### src/rtl/bcd_cnt_n.sv
// bcd_cnt_n: multi-digit up/down counter with a configurable digit base.
// Every digit is 4 bits wide and counts modulo BASE (decimal by default).
// All digits step in the same cycle; the carry/borrow chain is resolved
// combinationally from the current value, so there is no ripple latency.
// Loads replace any digit >= BASE with 0 and flag it on lerr.
// Optional build macro BCDN_SAT_EN: the counter saturates at its end values
// instead of wrapping (co still pulses on every blocked count edge).
module bcd_cnt_n #(
    parameter int DIGITS = 4,   // 1..8
    parameter int BASE   = 10   // 2..16
) (
    input  logic                  clk,
    input  logic                  rst,
    input  logic                  en,
    input  logic                  clr,
    input  logic                  updown,
    input  logic                  load,
    input  logic [4*DIGITS-1:0]   din,
    output logic [4*DIGITS-1:0]   q,
    output logic                  co,
    output logic [DIGITS-1:0]     dco,
    output logic                  lerr
);

    localparam logic [3:0] DMAX  = 4'(BASE - 1);
    localparam logic [4:0] DBASE = 5'(BASE);

    logic [4*DIGITS-1:0] q_q, q_d;
    logic                co_q, co_d;
    logic [DIGITS-1:0]   dco_q, dco_d;
    logic                lerr_q, lerr_d;

    logic [4*DIGITS-1:0] load_val;
    logic                load_bad;
    logic [4*DIGITS-1:0] cnt_val;
    logic [DIGITS-1:0]   cnt_dco;
    logic                cnt_wrap;

    // Scrub illegal load digits to zero and note whether any were found
    always_comb begin
        load_val = '0;
        load_bad = 1'b0;
        for (int i = 0; i < DIGITS; i++) begin
            if ({1'b0, din[4*i +: 4]} >= DBASE) begin
                load_bad = 1'b1;
            end else begin
                load_val[4*i +: 4] = din[4*i +: 4];
            end
        end
    end

    // Carry/borrow chain: a digit steps only while every lower digit wrapped
    always_comb begin
        logic chain;
        chain   = 1'b1;
        cnt_val = q_q;
        cnt_dco = '0;
        for (int i = 0; i < DIGITS; i++) begin
            if (chain) begin
                if (!updown) begin
                    if (q_q[4*i +: 4] == DMAX) begin
                        cnt_val[4*i +: 4] = 4'd0;
                        cnt_dco[i]        = 1'b1;
                    end else begin
                        cnt_val[4*i +: 4] = q_q[4*i +: 4] + 4'd1;
                        chain             = 1'b0;
                    end
                end else begin
                    if (q_q[4*i +: 4] == 4'd0) begin
                        cnt_val[4*i +: 4] = DMAX;
                        cnt_dco[i]        = 1'b1;
                    end else begin
                        cnt_val[4*i +: 4] = q_q[4*i +: 4] - 4'd1;
                        chain             = 1'b0;
                    end
                end
            end
        end
        // chain still set means every digit wrapped: whole-counter wrap
        cnt_wrap = chain;
    end

    // Next state: clr, then load, then count, then hold; pulses default low
    always_comb begin
        q_d    = q_q;
        co_d   = 1'b0;
        dco_d  = '0;
        lerr_d = lerr_q;
        if (clr) begin
            q_d    = '0;
            lerr_d = 1'b0;
        end else if (en && load) begin
            q_d    = load_val;
            lerr_d = load_bad;
        end else if (en) begin
`ifdef BCDN_SAT_EN
            if (cnt_wrap) begin
                co_d = 1'b1;
            end else begin
                q_d   = cnt_val;
                dco_d = cnt_dco;
            end
`else
            q_d   = cnt_val;
            dco_d = cnt_dco;
            co_d  = cnt_wrap;
`endif
        end
    end

    // State registers with asynchronous active-low reset
    always_ff @(posedge clk or negedge rst) begin
        if (!rst) begin
            q_q    <= '0;
            co_q   <= 1'b0;
            dco_q  <= '0;
            lerr_q <= 1'b0;
        end else begin
            q_q    <= q_d;
            co_q   <= co_d;
            dco_q  <= dco_d;
            lerr_q <= lerr_d;
        end
    end

    assign q    = q_q;
    assign co   = co_q;
    assign dco  = dco_q;
    assign lerr = lerr_q;

endmodule

### config.mk
export PLATFORM = ihp-sg13g2
export DESIGN_NAME = bcd_cnt_n
export DESIGN_NICKNAME = d
export VERILOG_FILES = /design/src/rtl/bcd_cnt_n.sv
export SDC_FILE = /design/constraint.sdc
export NUM_CORES = 1
export LEC_CHECK = 0
export BUFFER_PORTS_ARGS = -buffer_cell sg13g2_buf_2
export CORE_ASPECT_RATIO = 0.8
export CORE_MARGIN = 20
export CORE_UTILIZATION = 52
export CTS_BUF_LIST = sg13g2_buf_4 sg13g2_buf_8
export DETAILED_ROUTE_END_ITERATION = 6
export GPL_ROUTABILITY_DRIVEN = 0
export PLACE_DENSITY_LB_ADDON = 0.15
export RECOVER_POWER = 100
export SLEW_MARGIN = 20
export SYNTH_ARGS = -nofsm -noshare
export SYNTH_HDL_FRONTEND = slang
export SYNTH_SLANG_ARGS = --single-unit
### constraint.sdc
create_clock -name clk -period 1 [get_ports clk]
set_input_delay 0.1 -clock clk [delete_from_list [all_inputs] [get_ports clk]]
set_output_delay 0.1 -clock clk [all_outputs]
set_load 0.01 [all_outputs]
==> results of run 1 <==
## cells in the final DEF, fill, tap and decap left out, drive strengths merged
cell type | netlist | final
and4 | 1 | 1
a21o | 6 | 6
or3 | 2 | 2
a221oi | 9 | 9
nor2b | 10 | 10
or2 | 2 | 2
nand2 | 13 | 13
xor2 | 3 | 3
nor4 | 4 | 4
nand4 | 5 | 5
a22oi | 6 | 6
o21ai | 34 | 34
and3 | 4 | 4
nand3 | 6 | 6
inv | 10 | 13
buf | 20 | 129
nand3b | 4 | 4
xnor2 | 3 | 3
mux2 | 5 | 5
nand2b | 14 | 14
a21oi | 22 | 22
dfrbpq | 21 | 21
and2 | 8 | 8
nor2 | 27 | 27
nor3 | 18 | 18
## cells by family (layout without fill, tap and decap cells)
logic type,after synthesis,in the layout,synth area share (%)
simple gates,118,118,32.8
xor+xnor,6,6,2.63
compound gates,77,77,23.6
buf+inv,30,142,7.08
mux,5,5,2.74
flops,21,21,31.1
## final cells by class
class                           instances  area [um2]  share of cell area (%)
Multi-Input combinational cell        206        2120                    48.6
Clock inverter                          3        16.3                   0.375
Timing Repair Buffer                  124        1060                    24.3
Clock buffer                            5        72.6                    1.67
Sequential cell                        21        1040                    23.8
Inverter                               10        54.4                    1.25
## per-layer routing
metal / share of wire (%) / GRT usage (%)
Metal5: 0.024 / 0
Metal4: 2.9 / 0
Metal2: 55 / 19.9
Metal3: 42 / 12.1
## through the flow
stage               instance area, um2  hold WS [ps]  std cells  utilization [%]
floorplan                         3330           197        257                -
global placement                  4110           273        352             68.0
detailed placement                4110           279        352             68.0
CTS                               4310          73.4        365             71.3
global route                      4350          74.4        369             72.0
finish                            4350          80.9        369             72.0
## final timing paths
path	endpoint	cells past startpoint
hold reg to reg	lerr	2
setup / recovery	q[11]	6
hold / removal	q[12]	2
setup reg to reg	q[11]	6
min in group asynchronous	q[14]	1
max in group asynchronous	q[3]	2
## state kept, by name, indices dropped and copies added (netlist names)
register,flops
co,1
lerr,1
q,16
dco,3
## what timing repair did
| action | CTS | global route |
|---|---|---|
| endpoints found under the hold margin | 0 | 0 |
| setup buffers | 6 | 6 |
| hold buffers | 0 | 0 |
| endpoints found under the setup margin | 17 | 19 |
| gates resized for setup | 14 | 13 |
| pin swaps | 18 | 19 |
## where the power goes
group	switching, W	internal [W]
Combinational	0.000336	0.000288
Sequential	0.0000335	0.00120
Clock	0.000192	0.000193
==> impl_summary.md, run 1 <==
Outcome
The flow ran to the end, but the final reports show violations. The final reports fail on setup timing.

Cells and area
Fill cells in the final layout number 338. Relative to the synthesized area, the layout overhead comes to 31.7%. Cells with a size suffix above 1 make up between 10% and 20% of the layout. The number of antenna repair diodes is 0. The total number of nets in the final design is 390.

Detailed routing
The final route contains 2206 vias. After detailed routing, the Metal4 layer carries 237 um of wire. The number of nets still failing antenna checks after routing is 0. The first detailed-routing pass ran for 4 iterations. The detailed router finished its first iteration with 110 violations. After detailed routing, the average wire length per cell comes to 22.3 um. Summed over all nets, wire length on Metal3 after detailed routing comes to 3480 um. For this run, design rule violations remaining after detail routing come to 0. After detailed routing, the total wire length is just over 8000 um. Dividing the detail-routed via count by the number of cells gives 5.98. The detailed router put a total of approximately 4500 um of wire on Metal2.

Setup path
For this design, the slowest cell found on the critical path is sg13g2_and4_2. The start of the worst register-to-register path is q[4]. The setup slack of the most critical reg-to-reg path is -250 ps. The signal arrival time at the worst endpoint is 1330 ps.

The count of buffering cells on the critical path with inverters included is 0. The delay of the slowest cell on the worst path is ~260 ps. The launching element of the worst setup path is q[4]. The category of the critical setup timing path is reg -> reg. The most used cell along the critical path is sg13g2_o21ai_1.

The signal on the critical path passes through nand2b_2 > o21ai_1 > and4_2 > o21ai_1 > a221oi_1 > nor3_2. The cell type group with the largest total delay on the critical path is compound AO/OA/AOI/OAI gates. The kind of end point of the critical path is a flop. Along the worst path, the maximum fanout reaches 6. For the worst setup path, the data required time is 1070 ps.

The element type at the critical path start is a flop.

Die
The die is ~130 um wide. The flow inserted 0 tap cells. The starting density of the core is 54.7%.

The full die area is ~0.014 mm2. From bottom edge to top edge, the die measures 111 um. The count of boundary I/O pins is 44. The area of the core is 0.00604 mm2. The total number of placement rows is 18.

GRT
The via count of the first global-routing pass is 2171. The pin count of the biggest net entering global routing is 9. In the global route stage, overall resource usage came out at under 10%. The first global-routing pass estimated 12900 um of wire. For this run the aggregate overflow at the end of global routing stands at 0. The number of antenna violations at the first check in global routing came to 0.

CTS
The H-tree generated during clock tree synthesis spans 2 levels. CTS placed an instance of sg13g2_buf_4 at the clock tree root. The worst-skew pair later-pin latency is 190 ps.

No sink is reached through more buffers than the 2 on the longest clock path. Clock tree synthesis inserted a total of 5 buffers. After clock tree synthesis, the clock-pin slew on the worst setup and hold paths is roughly 50 ps. The clock sink count is 21.

TritonCTS built the clock tree.

Power and ir drop
Across the VDD grid, the largest voltage drop is just over 8 mV. The total chip power is roughly 0.0022 W. The leakage power is 124 nW. Dividing total power by cell area gives a power density of 516 mW/mm2.

STA
Summed over all failing endpoints, the final setup total negative slack is -2300 ps. The number of failing setup endpoints in the final timing report is 17. Based on the critical path, the design can be clocked at up to 798 MHz. The final critical path takes up 125% of the cycle. The max-slew violation total from the final report is 0.

The setup skew after layout is approximately 5.2 ps. The minimum setup slack in the final design is -253 ps. The worst pin sits at a relative slew slack of 90.1%. Setup repair after global routing could not meet its margin everywhere. The max-fanout violation count came to 0. The number of hold-slack violations in the final timing report was 0. Counting I/O delays and the setup requirement, the final critical path takes 1250 ps. The worst-margin pin slew is 247 ps.

Logic synthesis
sg13g2_dfrbpq_1 takes more of the synthesized area than any other cell. For this run, the number of Yosys warnings is 1. The commonest cells after synthesis are sg13g2_o21ai_1, sg13g2_nor2_1, sg13g2_a21oi_1. Synthesis handed over a netlist of about 260 instances. For this run, the leading register cell type out of synthesis is sg13g2_dfrbpq_1. The distinct cell type count of the synthesized netlist is 31. The most common cell in the synthesized netlist is sg13g2_o21ai_1. The post-synthesis net count is between 200 and 300. The post-synthesis instance area is 0.00331 mm2. The number of register bits inferred by synthesis is 21.

Summing the sequential cell areas from Yosys gives 31.1% of the chip area. Sorting the synthesized cells by area gives the leading types as sg13g2_dfrbpq_1, sg13g2_o21ai_1, sg13g2_a21oi_1. In this run the biggest area consumer among cell types represents 31.1% of the synthesized area. Dividing the synthesized area by the synthesized cell count gives 12.9 um2.

Hold path
The start point of the worst min-delay path is clr. The type of the worst min-delay path is in -> reg.

Placement
The number of buffer cells added on primary ports is 43. Prior to clock tree synthesis, the placed netlist has a worst setup slack of -198 ps. The placed wire-length estimate is 6260 um.

Job
The number of max-cap violations is 0.
No activity file was read; power rests on OpenSTA's default activity.
==> run 2, diff against run 1 <==
--- a/config.mk
+++ b/config.mk
@@ -14,5 +14,4 @@
 export GPL_ROUTABILITY_DRIVEN = 0
 export PLACE_DENSITY_LB_ADDON = 0.15
-export RECOVER_POWER = 100
 export SLEW_MARGIN = 20
 export SYNTH_ARGS = -nofsm -noshare
==> constraint.sdc (replaced) <==
create_clock -name clk -period 1 [get_ports clk]
set_input_delay 0.05 -clock clk [delete_from_list [all_inputs] [get_ports clk]]
set_output_delay 0.05 -clock clk [all_outputs]
set_load 0.01 [all_outputs]
==> run 2 against run 1 <==
  * The run still ends with setup timing unresolved
  * Largest cell class unchanged
  * Utilization rose by 1.2 points
  * Worst hold slack got worse by 45 ps
  * Die area is the same
  * Register-to-register slack improved by 40 ps
  * Sequential cell count is the same
  * Global-route usage up 0.17 points
  * Setup slack gained 42 ps
  * Final cell count fell by 0.54%
  * Critical path depth is 1 higher
  * First-iteration DRC count is 21% higher
  * Critical path type unchanged
  * Highest routed layer is now Metal4
==> impl_summary.md, run 2 (synthesis gave the netlist of run 1 again) <==
STA
The max-slew violation total from the final report is 0 (unchanged). The minimum setup slack in the final design is -211 ps (+42.2 ps). The period utilization is 121% (-4.2 points). Setup repair after global routing could not meet its margin everywhere. The max-fanout violation count is 0 (unchanged).

The minimum clock period after layout is 1210 ps (-42.2 ps). The setup skew after layout is 5.07 ps (-0.125 ps). The total negative slack for setup checks is -2410 ps (-110 ps).

The worst-margin pin slew is 217 ps (-30.2 ps). The number of failing setup endpoints in the final timing report came to 16 (-1). The worst hold margin was 36.1 ps (-44.9 ps). The number of hold-slack violations in the final timing report is 0 (unchanged). The highest achievable clock rate is 826 MHz (+3.5%).

The worst slew slack as a fraction of its limit is 91.3% (+1.2 points).

CTS
The clock slew at the register clock pins of the worst setup and hold paths was 50 ps (about the same). The worst-skew pair later-pin latency is 190 ps (about the same). The number of H-tree branching levels was 2 (unchanged). The master cell of the clock root buffer is sg13g2_buf_4. The maximum buffer depth of the clock tree is 2 (unchanged). The clock sink count is 21 (unchanged). The hold buffer count at CTS is 0 (unchanged). TritonCTS built the clock tree. The number of buffers added by the clock tree synthesis step is 5 (unchanged).

Power and ir drop
The power per unit of standard cell area is 516 mW/mm2 (about the same). The maximum vdd drop is 4.88 mV (-41%). The leakage power is 128 nW (+3.2%).

The total chip power is 0.00228 W (+1.7%).

Cells and area
The footprint of the multi-input gates came to 0.00213 mm2 (+0.43%). The flip-flop and latch area is 0.00104 mm2 (+0.18%). The total of fill cells in the finished design came to 295 (-13%). The area growth from synthesis to layout is 33.8%.

Leaving out fill and tap cells, the most frequent cell in the layout is sg13g2_buf_2. The share of cells above drive strength 1 is 27.0% (+7.5 points). The total number of nets in the final design was 388 (-0.51%). The final cell count without fillers is 367 (-0.54%).

The library cells used most frequently in the layout, excluding fill and tap cells, are sg13g2_buf_2, sg13g2_buf_1, sg13g2_o21ai_1, sg13g2_nor2_1, sg13g2_a21oi_1. The flip-flop count of the largest register, all copies and words added is 16 (unchanged). The core occupancy in the finished layout is 73.2% (+1.2 points). The number of antenna repair diodes came to 0 (unchanged).

GRT
The remaining global-route overflow is 0 (unchanged). The number of antenna violations at the first check in global routing is 0 (unchanged). The via count of the first global-routing pass was 2268 (+4.5%).

The total routing usage reported by global routing came to 7.95% (+0.17 points). The first-pass GRT wire length is 13300 um (+3.5%). The pin count of the biggest net entering global routing is 9 (unchanged).

Detailed routing
The first-pass iteration count of the detailed router was 4 (unchanged). The total Metal3 wirelength after detailed routing is 3610 um (+3.7%). The via count normalized by instance count is 6.05 (+1.2%). The number of nets still failing antenna checks after routing is 0 (unchanged). The detailed-route wire length per cell is 22.9 um (+2.8%). The wire length on Metal4 came to 185 um (-22%). The via count is 2221 (+0.68%). The wire length on Metal2 is 4610 um (+2.4%). The final routed DRC violation total is 0 (unchanged).

The overall routed net length is 8410 um (+2.2%). The number of violations reported at the end of detailed-routing iteration 0 is 133 (+21%).

Die
The count of boundary I/O pins came to 44 (unchanged). The area of the core is 0.00604 mm2 (unchanged). The inserted tap cell count is 0 (unchanged).

The starting density of the core came to 54.7% (unchanged). The die span in y is 111 um (unchanged). The total number of placement rows is 18 (unchanged). The full die area was 0.0144 mm2 (unchanged). The die boundary width came to 129 um (unchanged).

Hold path
The start point of the worst min-delay path is din[0]. The tightest min-delay check is of the in -> reg type. The number of instances on the worst hold path came to 3 (+1).

Setup path
The signal arrival time at the worst endpoint is 1280 ps (-50 ps). The category of the critical setup timing path is reg -> reg. The depth of the worst register-to-register path is 7 (+1).

The data required time at the worst endpoint was 1070 ps (about the same). The start of the worst register-to-register path is q[4]. The element type at the critical path start is a flop.

In this run the worst setup path begins at q[4]. The critical-path maximum fanout is 3 (-3). STA classifies the critical path endpoint as a flop.

Placement
The total instance count after detailed placement is 346 (-1.7%). The placed wire-length estimate is 6310 um (+0.79%). The number of buffer cells added on primary ports is 43 (unchanged).

Job
The number of max-cap violations is 0 (unchanged).

Outcome
The run finished, with violations left. The checks that failed: setup timing.
[run 2: changes by cell type in the layout (fill, tap and decap cells not counted), sizes merged]
cell | previous run | this run
buf | 129 | 127
[run 2: worst max-delay path, cell delays in order, from the launching register on]
cell	delay, ps
sg13g2_dfrbpq_2	200
sg13g2_nand2b_1	110
sg13g2_o21ai_1	160
sg13g2_buf_1	120
sg13g2_nand4_1	110
sg13g2_buf_2	120
sg13g2_a21oi_2	100
sg13g2_mux2_1	180
[run 2: worst paths after layout]
check / endpoint / slack, ps
hold reg to reg: lerr / 350
min in group asynchronous: q[13] / 110
setup reg to reg: q[9] / -210
max in group asynchronous: q[5] / 690
hold / removal: q[0] / 40
setup / recovery: q[9] / -210
[run 2: cell type report]
cell class	count	area share (%)
clock buffers	5	1.64
clock inverters	3	0.369
inverters	10	1.23
multi-input cells	206	48.1
flip-flops and latches	21	23.5
repair buffers	122	25.2
[run 2: repair_timing]
| action | in CTS | in global routing |
|---|---|---|
| gates resized for setup | 18 | 14 |
| setup buffers | 12 | 10 |
| endpoints found under the setup margin | 16 | 19 |
| pin swaps | 22 | 19 |
[run 2: per-layer routing]
layer   GRT usage (%)  part of all wire, %
Metal5              0                    0
Metal2           20.5                   55
Metal4              0                  2.2
Metal3           12.2                   43
[run 2: through the flow]
stage               worst slack, ps  area [um2]
floorplan                     -58.4        3330
detailed placement             -162        4090
global route                   -290        4420
global placement              -93.9        4090
finish                         -211        4420
CTS                            -124        4340
[run 2: power breakdown]
part / switching, W / internal (W)
registers: 0.0000301 / 0.00120
clock network: 0.000207 / 0.000194
logic: 0.000344 / 0.000305
==> run 3, diff against run 2 <==
REMOVE_ABC_BUFFERS = 1   (was unset)
SETUP_SLACK_MARGIN = 0.3   (was unset)
==> run 3 against run 2 <==
  * Sequential power barely moved
  * Critical path type unchanged
  * Power increased by 2.5%
  * The run still ends with setup timing unresolved
  * Clock power is essentially flat
  * Global-route usage shrank 0.065 points
  * Sequential cell count unchanged
  * Utilization increased by 2.9 points
  * Routed wire length fell by 3.0%
  * Clock skew shrank 1.2 ps
==> impl_summary.md, run 3 (synthesis gave the netlist of run 1 again) <==
Job
The number of max-cap violations is 0 (unchanged).

Setup path
STA classifies the critical path endpoint as a flop. The critical-path maximum fanout is 6 (+3). The endpoint identified for the worst register-to-register timing path is q[11]. The setup slack of the most critical reg-to-reg path is -180 ps (+30 ps).

The data required time at the worst endpoint is 1070 ps (about the same). The depth of the worst register-to-register path is 6 (-1). The worst setup path is launched from a flop.

The start of the worst register-to-register path is q[4]. The category of the critical setup timing path is reg -> reg. The signal arrival time at the worst endpoint is 1250 ps (-30 ps).

STA
The max-slew violation total from the final report is 0 (unchanged). The highest achievable clock rate is 845 MHz (+2.3%). The number of hold-slack violations in the final timing report came to 0 (unchanged).

Setup repair after global routing could not meet its margin everywhere. The minimum setup slack in the final design is -184 ps (+27.7 ps). The period utilization is 118% (-2.8 points).

The number of failing setup endpoints in the final timing report is 16 (unchanged). The setup skew after layout is 3.90 ps (-1.18 ps). The worst-margin pin slew is 233 ps (+15.9 ps). The minimum clock period after layout is 1180 ps (-27.7 ps). The max-fanout violation count is 0 (unchanged). The worst slew slack as a fraction of its limit is 90.7% (-0.63 points). The total negative slack for setup checks is -1530 ps (+883 ps).

Die
The area of the core is 0.00604 mm2 (unchanged). The die span in y came to 111 um (unchanged). The die boundary width is 129 um (unchanged). The total number of placement rows is 18 (unchanged).

The count of boundary I/O pins is 44 (unchanged). The full die area is 0.0144 mm2 (unchanged). The starting density of the core is 54.7% (unchanged). The inserted tap cell count came to 0 (unchanged).

Detailed routing
The first-pass iteration count of the detailed router is 4 (unchanged). The wire length on Metal2 came to 4160 um (-9.8%). The total Metal3 wirelength after detailed routing is 3800 um (+5.1%). The number of violations reported at the end of detailed-routing iteration 0 is 143 (+7.5%). The number of nets still failing antenna checks after routing was 0 (unchanged). The overall routed net length is 8160 um (-3.0%).

The detailed-route wire length per cell is 22.3 um (-2.7%). The via count is 2149 (-3.2%). The via count normalized by instance count is 5.87 (-3.0%).

The wire length on Metal4 was 179 um (-3.2%). The final routed DRC violation total came to 0 (unchanged).

GRT
The total routing usage reported by global routing is 7.89% (-0.065 points). The remaining global-route overflow is 0 (unchanged). The via count of the first global-routing pass was 2163 (-4.6%).

The number of antenna violations at the first check in global routing came to 0 (unchanged). The first-pass GRT wire length is 12800 um (-3.7%). The pin count of the biggest net entering global routing is 9 (unchanged).

Power and ir drop
The leakage power is 123 nW (-3.9%). The maximum vdd drop came to 13.6 mV (+180%). The power per unit of standard cell area is 509 mW/mm2 (-1.4%).

Hold path
The path with the worst hold slack has its endpoint at q[0]. The number of instances on the worst hold path is 3 (unchanged). In this run the most critical hold path is launched from din[0]. The min-delay analysis places its worst path in the category in -> reg.

Cells and area
The flip-flop count of the largest register, all copies and words added is 16 (unchanged). The total number of nets in the final design was 387 (-0.26%). In the layout the commonest cells are sg13g2_buf_2, sg13g2_buf_1, sg13g2_o21ai_1, sg13g2_nor2_1, sg13g2_a21oi_1. The share of cells above drive strength 1 is 27.3% (+0.35 points). The post-synthesis to final-layout area growth is 39.0%. The finished layout cell area was 0.00460 mm2 (+3.9%).

The total of fill cells in the finished design came to 293 (-0.68%). The final cell count without fillers was 366 (-0.27%). The number of antenna repair diodes is 0 (unchanged). The most common cell after layout, fill and taps aside is sg13g2_buf_2.

Outcome
The final reports fail on setup timing. The flow ran to the end, but the final reports show violations.

Placement
The placed wire-length estimate was 6150 um (-2.5%). The total instance count after detailed placement is 348 (+0.58%). The placed standard-cell area was 0.00406 mm2 (-0.58%).

The number of buffer cells added on primary ports came to 43 (unchanged).

CTS
The clock slew at the register clock pins of the worst setup and hold paths is 50 ps (about the same). The number of H-tree branching levels was 2 (unchanged). In this run the clock root is driven by a sg13g2_buf_4. The clock tree from TritonCTS is done. The worst-skew pair later-pin latency is 190 ps (about the same). The clock sink count came to 21 (unchanged). The maximum buffer depth of the clock tree came to 2 (unchanged). The number of buffers added by the clock tree synthesis step is 5 (unchanged).
==> run 3: cell types whose count changed in the layout (fill, tap and decap cells not counted), sizes merged <==
cell / before / now
buf: 127 / 126
==> run 3: critical path: stages (launching register included) <==
cell and delay (ps):
sg13g2_dfrbpq_2 200, sg13g2_nand2b_1 100, sg13g2_o21ai_1 150, sg13g2_and4_2 260, sg13g2_o21ai_1 150, sg13g2_nor2b_1 120, sg13g2_nor3_1 80
==> run 3: what timing repair did <==
item	4_1_cts	5_1_grt
endpoints found under the hold margin	0	0
hold buffers	0	0
setup buffers	3	7
endpoints found under the setup margin	30	34
pin swaps	14	15
cloned	0	0
resized for setup	29	26
==> run 3: worst max path at each step <==
stage	slack, ps	from	cells after the start	to
5_1_grt	-240	q[4]	6	q[11]
3_5_place_dp	-140	q[4]	6	q[10]
3_3_place_gp	-100	q[4]	8	q[5]
4_1_cts	-130	q[4]	6	q[11]
6_report	-180	q[4]	6	q[11]
2_1_floorplan	-260	q[0]	6	co
==> run 3: final cells by class <==
cell class	count	area [um2]	area share (%)
Timing Repair Buffer	121	1310	28.5
Inverter	10	54.4	1.18
Clock inverter	3	16.3	0.355
Sequential cell	21	1040	22.6
Clock buffer	5	72.6	1.58
Multi-Input combinational cell	206	2100	45.8
==> run 3: metal layers <==
metal,vias to the layer above,track usage [%],share of wire [%]
Metal2,970,18.3,51
Metal5,-,0,0.27
Metal3,34,13.7,47
Metal4,2,0,2.2
Metal1,1143,-,-
==> run 3: per-stage QoR <==
stage	total power, W	util (%)	hold slack, ps	worst slack, ps
after floorplan	0.00154	-	103	-262
after global placement	0.00180	67.2	235	-103
after detailed placement	0.00181	67.2	236	-140
after CTS	0.00227	71.4	25.2	-128
after global routing	0.00246	76.1	31.1	-236
final	0.00234	76.1	32.4	-184
==> run 3: where the power goes <==
| part | switching (W) | total (W) | internal, W |
|---|---|---|---|
| Sequential | 0.0000290 | 0.00123 | 0.00120 |
| Clock | 0.000208 | 0.000401 | 0.000194 |
| Combinational | 0.000344 | 0.000707 | 0.000363 |
